### src/rtl/vending_pkg.sv
// Shared types and coin constants for the candy vending controller.
// Credit is tracked as one of three states; all arithmetic is in cents.
package vending_pkg;

    typedef enum logic [1:0] {
        S0  = 2'd0,
        S5  = 2'd1,
        S10 = 2'd2
    } state_t;

    localparam logic [5:0] PRICE   = 6'd15;
    localparam logic [5:0] NICKEL  = 6'd5;
    localparam logic [5:0] DIME    = 6'd10;
    localparam logic [5:0] QUARTER = 6'd25;

    function automatic logic [5:0] credit_of(input state_t s);
        logic [5:0] c;
        case (s)
            S5:      c = 6'd5;
            S10:     c = 6'd10;
            default: c = 6'd0;
        endcase
        return c;
    endfunction

    // Only 0, 5 and 10 cents can be held below the price.
    function automatic state_t state_of(input logic [5:0] cents);
        state_t s;
        case (cents)
            6'd5:    s = S5;
            6'd10:   s = S10;
            default: s = S0;
        endcase
        return s;
    endfunction

endpackage

### src/rtl/vending_machine.sv
// Candy vending controller: accumulates coin credit toward a 15 cent candy,
// vends with minimum change (dimes first) and refunds on request.
module vending_machine
    import vending_pkg::*;
(
    input  logic       clk,
    input  logic       rst_n,
    input  logic       nickel_in,
    input  logic       dime_in,
    input  logic       quarter_in,
    input  logic       thanks_in,
    output logic       candy_out,
    output logic       nickel_out,
    output logic [1:0] dime_out
);

    state_t     state_q, state_d;
    logic       candy_q, candy_d;
    logic       nickel_q, nickel_d;
    logic [1:0] dime_q, dime_d;

    logic [5:0] coin_value;
    logic [5:0] total;
    logic [5:0] change;

    always_ff @(posedge clk) begin
        // rst_n is active-high despite its name.
        if (rst_n) begin
            state_q  <= S0;
            candy_q  <= 1'b0;
            nickel_q <= 1'b0;
            dime_q   <= 2'b00;
        end else begin
            state_q  <= state_d;
            candy_q  <= candy_d;
            nickel_q <= nickel_d;
            dime_q   <= dime_d;
        end
    end

    always_comb begin
        state_d    = state_q;
        candy_d    = 1'b0;
        nickel_d   = 1'b0;
        dime_d     = 2'b00;
        coin_value = 6'd0;
        total      = 6'd0;
        change     = 6'd0;

        if (quarter_in) begin
            coin_value = QUARTER;
        end else if (dime_in) begin
            coin_value = DIME;
        end else if (nickel_in) begin
            coin_value = NICKEL;
        end

        if (coin_value != 6'd0) begin
            total = credit_of(state_q) + coin_value;
            if (total >= PRICE) begin
                state_d = S0;
                candy_d = 1'b1;
                change  = total - PRICE;
                // Change is at most 20 cents: greedy dimes, then one nickel.
                if (change >= 6'd20) begin
                    dime_d = 2'd2;
                    change = change - 6'd20;
                end else if (change >= 6'd10) begin
                    dime_d = 2'd1;
                    change = change - 6'd10;
                end
                nickel_d = (change != 6'd0);
            end else begin
                state_d = state_of(total);
            end
        end else if (thanks_in) begin
            state_d  = S0;
            nickel_d = (state_q == S5);
            dime_d   = (state_q == S10) ? 2'd1 : 2'd0;
        end
    end

    assign candy_out  = candy_q;
    assign nickel_out = nickel_q;
    assign dime_out   = dime_q;

endmodule

### config.mk
export PLATFORM = asap7
export DESIGN_NAME = vending_machine
export DESIGN_NICKNAME = d
export VERILOG_FILES = /design/src/rtl/vending_pkg.sv /design/src/rtl/vending_machine.sv
export SDC_FILE = /design/constraint.sdc
export NUM_CORES = 1
export LEC_CHECK = 0
export BUFFER_PORTS_ARGS = -buffer_cell BUFx2_ASAP7_75t_R
export CORE_AREA = 0.5 0.5 4.6 4.8
export CORNER = BC
export CTS_CLUSTER_SIZE = 16
export DETAILED_ROUTE_END_ITERATION = 10
export DIE_AREA = 0 0 5.1 5.3
export PLACE_DENSITY = 0.55
export SYNTH_ARGS = -nofsm -noshare
export SYNTH_HDL_FRONTEND = slang
export SYNTH_SLANG_ARGS = --single-unit
export TNS_END_PERCENT = 5
### constraint.sdc
# times in ps, capacitances in fF
create_clock -name clk -period 220 [get_ports clk]
set_clock_uncertainty 20 [all_clocks]
set_input_delay 11 -clock clk [delete_from_list [all_inputs] [get_ports clk]]
set_output_delay 11 -clock clk [all_outputs]
set_load 5 [all_outputs]
Word level (Yosys, flattened, before mapping)
Index checks and enable logic that the tools add are counted.
{"block": "op_classes", "add_sub_neg": 4, "n_lt_le_gt_ge": 3, "n_eq_ne": 4, "mux": 23, "n_bitwise": 1, "reduce_logical": 4}
{"op": "6-bit two-way mux", "count": 5}
{"op": "6-bit by 4-bit greater-or-equal comparator with 1-bit output (second input constant)", "count": 2}
{"op": "2-bit two-way mux", "count": 6}
{"op": "6-bit nonzero test", "count": 2}
{"op": "6-bit by 4-bit subtractor with 6-bit output (second input constant)", "count": 2}
{"op": "4-bit case mux with 2 select lines", "count": 1}
{"op": "1-bit two-way mux", "count": 7}
{"op": "6-bit adder", "count": 1}
{"op": "6-bit by 3-bit == test with 1-bit output (second input constant)", "count": 1}
{"op": "6-bit by 4-bit == test with 1-bit output (second input constant)", "count": 1}
{"op": "6-bit by 5-bit greater-or-equal comparator with 1-bit output (second input constant)", "count": 1}
{"op": "6-bit by 5-bit subtractor with 6-bit output (second input constant)", "count": 1}
{"op": "5-bit two-way mux", "count": 1}
{"op": "4-bit two-way mux", "count": 1}
{"op": "2-bit case mux with 2 select lines", "count": 1}
{"op": "3-bit two-way mux", "count": 1}
{"op": "2-bit by 1-bit == test with 1-bit output (second input constant)", "count": 1}
{"op": "2-bit == test (second input constant)", "count": 1}
{"op": "2-bit nonzero test", "count": 1}
{"op": "2-bit OR reduction", "count": 1}
{"op": "1-bit NOT", "count": 1}
{"block": "totals", "register_bits": 6, "input_bits": 6, "output_inout_bits": 4, "elab_cells": 43}

Logic depth before layout (Yosys ltp)
Gate-level depths: netlist (run 1).
{"block": "logic_depth", "depth_word": 15, "ltp_mapped": 4, "depth_no_buf": 3}

Worst setup path before layout (run 1)
No wires, ideal clock.
{"block": "synth_path", "path_kind": "reg-to-reg", "from": "register state_q[0]", "to": "register nickel_q, in the netlist nickel_out", "setup_ps": 15.1, "arrival_ps": 109.9, "t_required_ps": 184.9, "slack_ps": 74.9, "path_stages_with_launch": 4, "n_path_buf": 0, "period_less_slack_ps": 145.1, "cell_sequence": "DFFHQNx1 -> INVx2 -> AND4x1 -> OA31x2"}
{"block": "synth_between", "elab_chain_len": 13, "elab_cells_between_ends": 19, "cone_classes": "add/sub: 4; order compare: 3; eq/ne: 2; mux: 9; reduce/logical: 1"}
{"item": "from (decl)", "line": "vending_machine.sv:17", "text": "state_t state_q, state_d;"}
{"item": "from (signal assigned)", "line": "vending_machine.sv:34", "text": "state_q <= state_d;"}
{"item": "2-bit == test or 2-bit by 1-bit == test with 1-bit output (tied branches)", "line": "vending_pkg.sv:18, vending_machine.sv:78"}
{"item": "4-bit case mux with 2 select lines", "line": "vending_pkg.sv:18", "text": "case (s)"}
{"item": "6-bit two-way mux", "line": "vending_machine.sv:58", "text": "if (coin_value != 6'd0) begin"}
{"item": "6-bit adder", "line": "vending_machine.sv:59", "text": "total = credit_of(state_q) + coin_value;"}
{"item": "6-bit by 4-bit subtractor with 6-bit output", "line": "vending_machine.sv:63", "text": "change = total - PRICE;"}
{"item": "6-bit by 4-bit subtractor with 6-bit output or 6-bit by 4-bit greater-or-equal comparator with 1-bit output (tied branches)", "line": "vending_machine.sv:70, vending_machine.sv:68"}
{"item": "6-bit two-way mux", "line": "vending_machine.sv:68", "text": "end else if (change >= 6'd10) begin"}
{"item": "6-bit two-way mux", "line": "vending_machine.sv:65", "text": "if (change >= 6'd20) begin"}
{"item": "6-bit two-way mux", "line": "vending_machine.sv:60", "text": "if (total >= PRICE) begin"}
{"item": "6-bit two-way mux", "line": "vending_machine.sv:58"}
{"item": "6-bit nonzero test", "line": "vending_machine.sv:72", "text": "nickel_d = (change != 6'd0);"}
{"item": "1-bit two-way mux", "line": "vending_machine.sv:60"}
{"item": "1-bit two-way mux (*)", "line": "vending_machine.sv:58"}
{"item": "to (signal assigned)", "line": "vending_machine.sv:36", "text": "nickel_q <= nickel_d;"}
{"item": "to (decl)", "line": "vending_machine.sv:19", "text": "logic nickel_q, nickel_d;"}
Mark *: on every way between the ends. The rest lies on a longest branch, timed or not. The select of a mux whose other input is x is not followed.
A chain may end at the register's enable or synchronous reset.

Worst setup path in the final report (run 1)
Same ends and word-level chain as after synthesis.

==> results.cfg, run 1 <==
[grt]
largest_net_degree_at_the_start_of_global_routing = 9
global_route_wire_length_before_repair_um = 125
via_count_of_the_first_global_routing_pass = 358
grt.overflow.total = 0
grt.total_usage_pct = 4.026

[synthesis]
synth_compound_area_share_pct = 26.59
gate_count_after_technology_mapping = 40
synth-async-reset-ratio_pct = 0
synth_comb_area_leader = compound AO/OA/AOI/OAI gates
post_synth_and_or_nand_nor_area_fraction_pct = 23.70
post_synth_fa_ha_maj_area_fraction_pct = 0
area_share_of_xor_xnor_cells_in_the_synthesized_design_pct = 0
synth_ff_type = DFFHQNx1_ASAP7_75t_R
synth_cell_types = 17
synth.net_count = 46
synth-seq-area-share_pct = 34.68
synth_seq_cells = 6
area_of_the_mapped_netlist_um2 = 5.045
synth_area_per_cell_um2 = 0.1261
synth_warnings = 1

[worst_setup_path]
worst-r2r-setup-slack_ps = 72
timing.critical_path.cells = INVx2 > AND4x1 > OA31x2
worst-endpoint-required_ps = 217
endpoint_class_of_the_critical_path = flip-flop
critPathKind = flip-flop to flip-flop
cpPeakStageDelay_ps = 54
crit_path_start_kind = flip-flop
endpoint_arrival_time_on_the_critical_path_ps = 145
cp_max_fo = 8
critical_path.slowest_cell = DFFHQNx1_ASAP7_75t_R
critPathLaunch = state_q[0]
critical_path.endpoint = nickel_out
crit-reg2reg-capture = nickel_out
rr_worst_depth = 3
crit-reg2reg-launch = state_q[0]

[timing]
hold_violations = 0
finalSetupViolations = 0
tightest_slew_ps = 50.29
totalNegativeSetupSlack_ps = 0
setup_repair_after_global_routing_missed_its_margin = false
relSlewSlack_pct = 84.28
hold_ws_ps = 0.04250
layout_worst_path_cycle_share_pct = 67.17
fmax_ghz = 6.767
drv_slew = 0
timing.final.crit_period_ps = 147.8

[floorplan]
design.core.area_um2 = 16.40
design.die.area_um2 = 27.03
floorplan.io_pins = 10
die_height_um = 5.300
placement_rows = 15
fp.dieW_um = 5.100
start_util_pct = 30.76

[placed_design]
placed_cells = 77
port_buffers = 9
dp_hpwl_um = 57.10
place_congestion = 0.4807

[min_path]
hold_path_startpoint = dime_in
hold_class = input port to flip-flop

[finish]
areaGrowthSynthToFinish_pct = 37.56
fillers = 98
antennaDiodeCount = 0
nets = 64
drive_above_1_share_pct = 55.36
post_layout_nonfiller_instances = 86

[clocking]
clk-insertion-delay-late_ps = 26
cts_sinks = 6
clock_tree_from_tritoncts = built
ctsLongestPathBuffers = 2
ctsResizeCount = 0
cts_buffers = 3
clk_transition_reported_paths_ps = 10
clock_tree.root_cell = BUFx2_ASAP7_75t_R
number_of_h_tree_levels = 1

[pwr]
power.density_nw_per_um2 = 13990
power_leakage_nw = 3.672
max-vdd-ir-drop_v = 0.004163

[routing]
drt_drc_violations_left = 0
detailed_router_iteration_count_before_antenna_repair = 2
dr.first_iter.drc_count = 9
via_per_inst = 4.593
routed_wirelength_um = 73
post_drt_wl_per_cell_um = 0.8488
vias = 395
drt.antenna.violating_nets = 0

[flow_run]
maxCapViolations = 0

[outcome]
status = finished, final reports clean
==> state kept, by name (all words and copies together) (netlist names) <==
signal and count:
nickel_out 1, state_q 2, candy_out 1, dime_out 2
==> cell usage after synthesis (all sizes together) (2+ instances only) <==
| cell | instances | area (um^2) |
|---|---|---|
| INV | 10 | 0.4666 |
| DFFHQN | 6 | 1.750 |
| OA211 | 4 | 0.4666 |
| AND3 | 3 | 0.2624 |
| AND4 | 3 | 0.3208 |
| NOR2 | 3 | 0.3208 |
| BUF | 2 | 0.2916 |
| OA21 | 2 | 0.2041 |
| OA31 | 2 | 0.4374 |
==> per-stage QoR <==
step           total power, mW  area, um^2  util [%]  setup WS (ps)
3_5_place_dp           0.06290       6.284     38.31          69.58
3_3_place_gp           0.06305       6.284     38.31          69.37
2_1_floorplan          0.05909       5.045         -          74.91
5_1_grt                0.09974       6.940     42.31          70.20
6_report               0.09708       6.940     42.31          72.23
4_1_cts                0.09713       6.940     42.31          73.94
==> power by group <==
group	internal, mW	switching, mW
clock	0.0181	0.0150
sequential	0.0433	0.00169
combinational	0.00947	0.00952
total	0.0709	0.0262
==> placed cells by master, fill, tap and decap left out <==
cell | synthesis | final
OA31x2_ASAP7_75t_R | 2 | 2
AND2x2_ASAP7_75t_R | 1 | 1
AO221x1_ASAP7_75t_R | 1 | 1
OA21x2_ASAP7_75t_R | 2 | 2
NAND2x1_ASAP7_75t_R | 1 | 1
AND3x1_ASAP7_75t_R | 3 | 3
NOR2x1_ASAP7_75t_R | 2 | 2
AND4x2_ASAP7_75t_R | 1 | 1
INVx1_ASAP7_75t_R | 8 | 8
OA211x2_ASAP7_75t_R | 4 | 4
AO21x1_ASAP7_75t_R | 1 | 1
INVx2_ASAP7_75t_R | 2 | 2
BUFx2_ASAP7_75t_R | 0 | 18
AND4x1_ASAP7_75t_R | 2 | 2
DFFHQNx1_ASAP7_75t_R | 6 | 6
NOR2x2_ASAP7_75t_R | 1 | 1
AND5x1_ASAP7_75t_R | 1 | 1
==> cell families (layout without fill, tap and decap cells) <==
family,Yosys count,count (layout)
AND/OR/NAND/NOR,12,12
buffers and inverters,12,28
AO/OA/AOI/OAI,10,10
flip-flops,6,6
==> worst min path at each step <==
stage / cells past startpoint / endpoint
5_1_grt: 3 / state_q[0]
3_5_place_dp: 2 / dime_out[1]
4_1_cts: 3 / state_q[0]
6_report: 3 / state_q[0]
3_3_place_gp: 2 / dime_out[1]
2_1_floorplan: 1 / dime_out[1]
==> layer usage <==
layer / share of wire [%] / wire length, um / global-route usage, %
M2: 40 / 29 / 8.157
M3: 48 / 35 / 7.589
M4: 6.8 / 5 / 0.5310
M5: 4.1 / 3 / 3.494
M6: 0 / 0 / 0
M7: 0 / 0 / 0
==> what timing repair did <==
action | in CTS | in global routing
setup buffers | 0 | 0
setup endpoints to repair | 0 | 0
hold endpoints to repair | 6 | 0
hold buffers | 6 | 0
==> area by class of cell <==
class | count | area, um^2 | share of cell area, %
Multi-Input combinational cell | 22 | 2.537 | 36.55
Sequential cell | 6 | 1.750 | 25.21
Timing Repair Buffer | 15 | 1.094 | 15.76
Tap cell | 30 | 0.8748 | 12.61
Inverter | 10 | 0.4666 | 6.723
Clock buffer | 3 | 0.2187 | 3.151
==> critical path: cells and delay by family (launching register included) <==
kind / cells / cell delay, ps
AOI/OAI and AO/OA: 1 / 22
buffers and inverters: 1 / 17
DFF: 1 / 54
and+or+nand+nor: 1 / 25
No activity file was read; power rests on OpenSTA's default activity.
==> inputs of run 2 (changes only) <==
ABC_AREA = 1   (was not set)
CORE_AREA = not set   (was 0.5 0.5 4.6 4.8)
CORE_MARGIN = 0.5   (was not set)
CORE_UTILIZATION = 40   (was not set)
DIE_AREA = not set   (was 0 0 5.1 5.3)
PLACE_DENSITY = 0.67   (was 0.55)
clock period = 125 ps   (was 220 ps; I/O delays follow)
==> run 2 against run 1 <==
Against the previous run: the run now ends with negative setup slack unresolved; utilization grew 19 points; setup slack lost 110 ps; synthesized area grew 45%; highest routed layer unchanged.
==> results.cfg, run 2 <==
[min_path]
holdPathEnd = nickel_out
hold_path_startpoint = thanks_in
hold_class = input port to flip-flop
min_path_cells = 5

[worst_setup_path]
worst-endpoint-required_ps = 123
crit-reg2reg-capture = nickel_out
cpPeakStageDelay_ps = 41
cp_max_fo = 4
crit_path_start_kind = flip-flop
endpoint_arrival_time_on_the_critical_path_ps = 158
rr_worst_depth = 5
endpoint_class_of_the_critical_path = flip-flop
worst-r2r-setup-slack_ps = -35
worst-path-buf-inv = 1
critical_path.slowest_cell = DFFHQNx1_ASAP7_75t_R
critPathKind = flip-flop to flip-flop
cpLargestDelayFamily = flip-flops
crit-reg2reg-launch = state_q[1]
timing.critical_path.cells = BUFx3 > NAND2x1 > XOR2x2 > AO21x1 > AOI21x1

[clocking]
clk_transition_reported_paths_ps = 10
clock_tree.root_cell = BUFx2_ASAP7_75t_R
ctsLongestPathBuffers = 2
clk-insertion-delay-late_ps = 27
number_of_h_tree_levels = 1
cts_sinks = 6
cts_buffers = 3
clock_tree_from_tritoncts = built

[finish]
mostFrequentLayoutCell = BUFx2_ASAP7_75t_R
layout.cells.most_common_list = 19 x BUFx2_ASAP7_75t_R, 13 x BUFx3_ASAP7_75t_R, 9 x AOI21x1_ASAP7_75t_R, 7 x INVx1_ASAP7_75t_R, 6 x NAND2x2_ASAP7_75t_R
antennaDiodeCount = 0
nets = 96
final_design_area_no_fill_um2 = 10.45
areaGrowthSynthToFinish_pct = 43.11
post_layout_nonfiller_instances = 118
multi_input_comb_area_um2 = 4.578
drive_above_1_share_pct = 56.82
seqCellArea_um2 = 1.764
fillers = 95

[floorplan]
fp.dieW_um = 5.273
design.core.area_um2 = 17.06
placement_rows = 15
floorplan.io_pins = 10
die_height_um = 5.273
design.die.area_um2 = 27.80
start_util_pct = 42.82

[routing]
drt.antenna.violating_nets = 0
detailed_router_iteration_count_before_antenna_repair = 1
drt_drc_violations_left = 0
dr.first_iter.drc_count = 0
via_per_inst = 4.602
vias = 543
post_drt_wl_per_cell_um = 0.9407
routed_wirelength_um = 111

[synthesis]
gate_count_after_technology_mapping = 58
synth_area_per_cell_um2 = 0.1259
synth-async-reset-ratio_pct = 0
netlist.top_cell.by_area = DFFHQNx1_ASAP7_75t_R
synth_cell_count_leaders = 9 x AOI21x1_ASAP7_75t_R, 8 x INVx1_ASAP7_75t_R, 6 x DFFHQNx1_ASAP7_75t_R, 6 x NAND2x2_ASAP7_75t_R, 5 x NOR2x1_ASAP7_75t_R
synth_ff_type = DFFHQNx1_ASAP7_75t_R
synth_seq_cells = 6
synth_cell_types = 20
synth_warnings = 1
synth.net_count = 64
ys_top_cells_by_area = DFFHQNx1_ASAP7_75t_R 24%, AOI21x1_ASAP7_75t_R 14%, NAND2x2_ASAP7_75t_R 12%
area_of_the_mapped_netlist_um2 = 7.305
most_instantiated_library_cell_after_synthesis = AOI21x1_ASAP7_75t_R
synth-seq-area-share_pct = 23.95
yosys.area.top_type_share_pct = 23.95

[grt]
global_route_wire_length_before_repair_um = 196
largest_net_degree_at_the_start_of_global_routing = 7
via_count_of_the_first_global_routing_pass = 529
grt.overflow.total = 0
grt.total_usage_pct = 5.638

[placed_design]
placed_cells = 106
place_congestion = 0.4859
area_post_placement_um2 = 9.521
port_buffers = 9
dp_hpwl_um = 87.90

[timing]
drv_slew = 0
setup_repair_after_global_routing_missed_its_margin = true
layout_worst_path_cycle_share_pct = 128.3
timing.final.crit_period_ps = 160.3
setup_ws_ps = -35.32
fmax_ghz = 6.238
hold_ws_ps = 2.054
relSlewSlack_pct = 90.36
tightest_slew_ps = 30.84
finalSetupViolations = 6
hold_violations = 0

[flow_run]
maxCapViolations = 0

[pwr]
power.density_nw_per_um2 = 23740
max-vdd-ir-drop_v = 0.007204
power_leakage_nw = 6.583

[outcome]
status = finished, violations left
failed_checks = negative setup slack
-- run 2: cell types whose count changed in the layout (fill, tap and decap cells not counted), moves of 3 or more --
cell	delta
AND3x1_ASAP7_75t_R	-3
AOI21x1_ASAP7_75t_R	+9
BUFx3_ASAP7_75t_R	+13
NAND2x1_ASAP7_75t_R	+3
NAND2x2_ASAP7_75t_R	+6
NOR2x1_ASAP7_75t_R	+3
OA211x2_ASAP7_75t_R	-4
OR5x1_ASAP7_75t_R	+4
-- run 2: how the worst max path moves through the flow --
stage | to | startpoint | slack (ps) | cells after the start
floorplan | dime_out[1] | state_q[0] | -43 | 6
global placement | dime_out[1] | state_q[0] | -44 | 6
detailed placement | dime_out[1] | state_q[0] | -45 | 6
CTS | dime_out[1] | state_q[0] | -38 | 6
global route | candy_out | state_q[1] | -39 | 6
finish | nickel_out | state_q[1] | -35 | 5
-- run 2: power breakdown --
part	internal, mW	leakage, nW	switching (mW)	total (mW)
sequential	0.0805	1.01	0.00330	0.0838
clock	0.0319	0.130	0.0262	0.0581
combinational	0.0507	5.44	0.0556	0.106
-- run 2: routing by layer --
| metal | GRT usage [%] | wire length, um | share of wire [%] |
|---|---|---|---|
| M3 | 10.34 | 51 | 46 |
| M6 | 0 | 0 | 0 |
| M4 | 1.855 | 8 | 7.2 |
| M5 | 2.720 | 4 | 3.6 |
| M7 | 0 | 0 | 0 |
| M2 | 12.84 | 46 | 41 |
-- run 2: cell families (layout without fill, tap and decap cells) --
family	count (synthesis)	after routing	synth area share [%]
simple gates	24	24	38.12
buf+inv	14	44	13.37
compound gates	10	10	15.57
flops	6	6	23.95
xor+xnor	4	4	8.982
-- run 2: cell type report --
| cell class | instances | area share, % |
|---|---|---|
| clock buffer | 3 | 2.092 |
| inverter | 11 | 5.439 |
| multi-input combinational | 38 | 43.79 |
| sequential | 6 | 16.88 |
| tap | 30 | 8.368 |
| timing repair buffer | 30 | 23.43 |
-- run 2: repair_timing --
item / 4_1_cts / 5_1_grt
endpoints found under the setup margin: 6 / 6
hold buffers: 7 / 0
gates resized for setup: 0 / 2
setup buffers: 1 / 1
cloned: 0 / 0
pin swaps: 4 / 2
hold endpoints to repair: 6 / 0
-- run 2: per-stage QoR --
step | power (mW) | worst slack (ps) | util (%) | TNS, ps
after floorplan | 0.1581 | -43.31 | - | -212.9
after global placement | 0.1830 | -43.99 | 55.81 | -226.6
after detailed placement | 0.1833 | -44.50 | 55.81 | -231.3
after CTS | 0.2456 | -38.02 | 60.60 | -198.6
after global routing | 0.2559 | -38.97 | 61.28 | -210.1
final | 0.2482 | -35.32 | 61.28 | -184.9
-- run 2: worst min-delay path, cell delays in order --
cell                 delay (ps)
BUFx2_ASAP7_75t_R            10
BUFx2_ASAP7_75t_R            13
INVx1_ASAP7_75t_R             6
OR5x1_ASAP7_75t_R            17
AOI21x1_ASAP7_75t_R           7
==> inputs of run 3 (changes only) <==
CORE_AREA = 0.5 0.5 4.6 4.8   (was not set)
CORE_MARGIN = not set   (was 0.5)
CORE_UTILIZATION = not set   (was 40)
DIE_AREA = 0 0 5.1 5.3   (was not set)
PLACE_DENSITY = 0.73   (was 0.67)
==> run 3 against run 2 <==
Against the previous run: the run still ends with negative setup slack unresolved; highest routed layer unchanged; die area is 2.8% lower; final cell count decreased by 1.7%; global-route usage is 0.99 points higher; non-clock buffer count fell by 2; largest power group unchanged.
==> results.cfg, run 3 (same netlist as run 2, synthesis figures left out) <==
[grt]
largest_net_degree_at_the_start_of_global_routing = 7
global_route_wire_length_before_repair_um = 208
via_count_of_the_first_global_routing_pass = 515
grt.total_usage_pct = 6.625
grt.overflow.total = 0

[finish]
final_design_area_no_fill_um2 = 10.32
nets = 94
areaGrowthSynthToFinish_pct = 41.31
drive_above_1_share_pct = 54.65
layout.cells.most_common_list = 18 x BUFx2_ASAP7_75t_R, 12 x BUFx3_ASAP7_75t_R, 9 x AOI21x1_ASAP7_75t_R, 8 x INVx1_ASAP7_75t_R, 7 x NAND2x2_ASAP7_75t_R
mostFrequentLayoutCell = BUFx2_ASAP7_75t_R
antennaDiodeCount = 0

[worst_setup_path]
cp_max_fo = 3
worst-endpoint-required_ps = 123
cpLargestDelayFamily = simple AND/OR/NAND/NOR gates
worst-path-buf-inv = 1
endpoint_arrival_time_on_the_critical_path_ps = 161
timing.critical_path.cells = BUFx3 > NOR2x1 > NAND2x2 > NAND2x2 > AOI21x1 > AND3x2
worstSetupPathDepth = 6
rr_worst_depth = 6
critical_path.slowest_cell = DFFHQNx1_ASAP7_75t_R
crit_path_start_kind = flip-flop
cp_common_cell = NAND2x2_ASAP7_75t_R
critPathKind = flip-flop to flip-flop
cpPeakStageDelay_ps = 42
worst-r2r-setup-slack_ps = -38
endpoint_class_of_the_critical_path = flip-flop

[timing]
hold_violations = 0
drv_slew = 0
layout_worst_path_cycle_share_pct = 130.6
relSlewSlack_pct = 90.66
setup_repair_after_global_routing_missed_its_margin = true
finalSetupViolations = 6
tightest_slew_ps = 29.88
timing.final.crit_period_ps = 163.3
setup_ws_ps = -38.30
fmax_ghz = 6.124

[clocking]
clock_tree.root_cell = BUFx2_ASAP7_75t_R
ctsLongestPathBuffers = 2
number_of_h_tree_levels = 1
clk_transition_reported_paths_ps = 10
cts_sinks = 6
clock_tree_from_tritoncts = built
clk-insertion-delay-late_ps = 27
cts_buffers = 3

[floorplan]
design.die.area_um2 = 27.03
design.core.area_um2 = 16.40
start_util_pct = 44.54
fp.dieW_um = 5.100
placement_rows = 15
floorplan.io_pins = 10
die_height_um = 5.300

[placed_design]
place_congestion = 0.4838
dp_hpwl_um = 96
pre_cts_ws_ps = -41.62
port_buffers = 9
area_post_placement_um2 = 9.521

[pwr]
power.density_nw_per_um2 = 23960
power_leakage_nw = 6.508
max-vdd-ir-drop_v = 0.005065

[flow_run]
maxCapViolations = 0

[routing]
routed_wirelength_um = 129
dr.first_iter.drc_count = 0
via_per_inst = 4.690
drt_drc_violations_left = 0
vias = 544
drt.antenna.violating_nets = 0
post_drt_wl_per_cell_um = 1.112
detailed_router_iteration_count_before_antenna_repair = 1

[min_path]
min_path_cells = 4
hold_class = input port to flip-flop

[outcome]
failed_checks = negative setup slack
status = finished, violations left
## run 3: cell count changes in the layout (fill, tap and decap cells not counted)
| cell | previous run | this run |
|---|---|---|
| INVx2_ASAP7_75t_R | 3 | 2 |
| NAND2x2_ASAP7_75t_R | 6 | 7 |
| BUFx3_ASAP7_75t_R | 13 | 12 |
| NAND2x1_ASAP7_75t_R | 4 | 3 |
| DFFHQNx2_ASAP7_75t_R | 1 | 0 |
| BUFx2_ASAP7_75t_R | 19 | 18 |
| DFFHQNx1_ASAP7_75t_R | 5 | 6 |
| INVx1_ASAP7_75t_R | 7 | 8 |
## run 3: tightest hold or removal path, stage by stage
cell                 delay [ps]
BUFx2_ASAP7_75t_R            16
BUFx6f_ASAP7_75t_R           15
OR5x1_ASAP7_75t_R            14
AOI21x1_ASAP7_75t_R           7
## run 3: report_power, final
group / leakage, nW / switching (mW) / internal, mW / total, mW
Sequential: 0.968 / 0.00267 / 0.0802 / 0.0828
Combinational: 5.41 / 0.0569 / 0.0483 / 0.105
Clock: 0.130 / 0.0274 / 0.0319 / 0.0593
## run 3: timing repair
action / in CTS / in global routing
hold endpoints to repair: 6 / 0
setup buffers: 1 / 0
resized for setup: 0 / 1
pin swaps: 5 / 1
endpoints found under the setup margin: 6 / 6
cloned: 0 / 0
hold buffers: 6 / 0
## run 3: worst paths after layout
check             start           to
min reg2reg  state_q[0]   state_q[0]
max reg2reg  state_q[1]  dime_out[1]
min           nickel_in   nickel_out
max          state_q[1]  dime_out[1]
## run 3: final cells by class
type,instances,area (um^2)
clock buffer,3,0.2187
fill,97,6.080
inverter,11,0.5540
multi-input combinational,38,4.636
sequential,6,1.750
tap,30,0.8748
timing repair buffer,28,2.289
## run 3: layer usage
layer | up-vias | GRT usage [%] | wire length (um)
M1 | 240 | - | -
M2 | 281 | 14.45 | 46
M3 | 18 | 13.46 | 69
M4 | 5 | 1.239 | 10
M5 | 0 | 2.995 | 1
M6 | 0 | 0 | 0
M7 | - | 0 | 0
## run 3: stage by stage
stage	instances	TNS, ps	utilization (%)	total power, mW	hold slack (ps)
floorplan	58	-212.9	-	0.1581	-2.927
global placement	106	-198.9	58.04	0.1813	1.962
detailed placement	106	-210.0	58.04	0.1821	2.051
CTS	116	-186.3	62.58	0.2464	0.2032
global route	116	-209.6	62.93	0.2543	1.657
finish	116	-185.8	62.93	0.2474	1.259
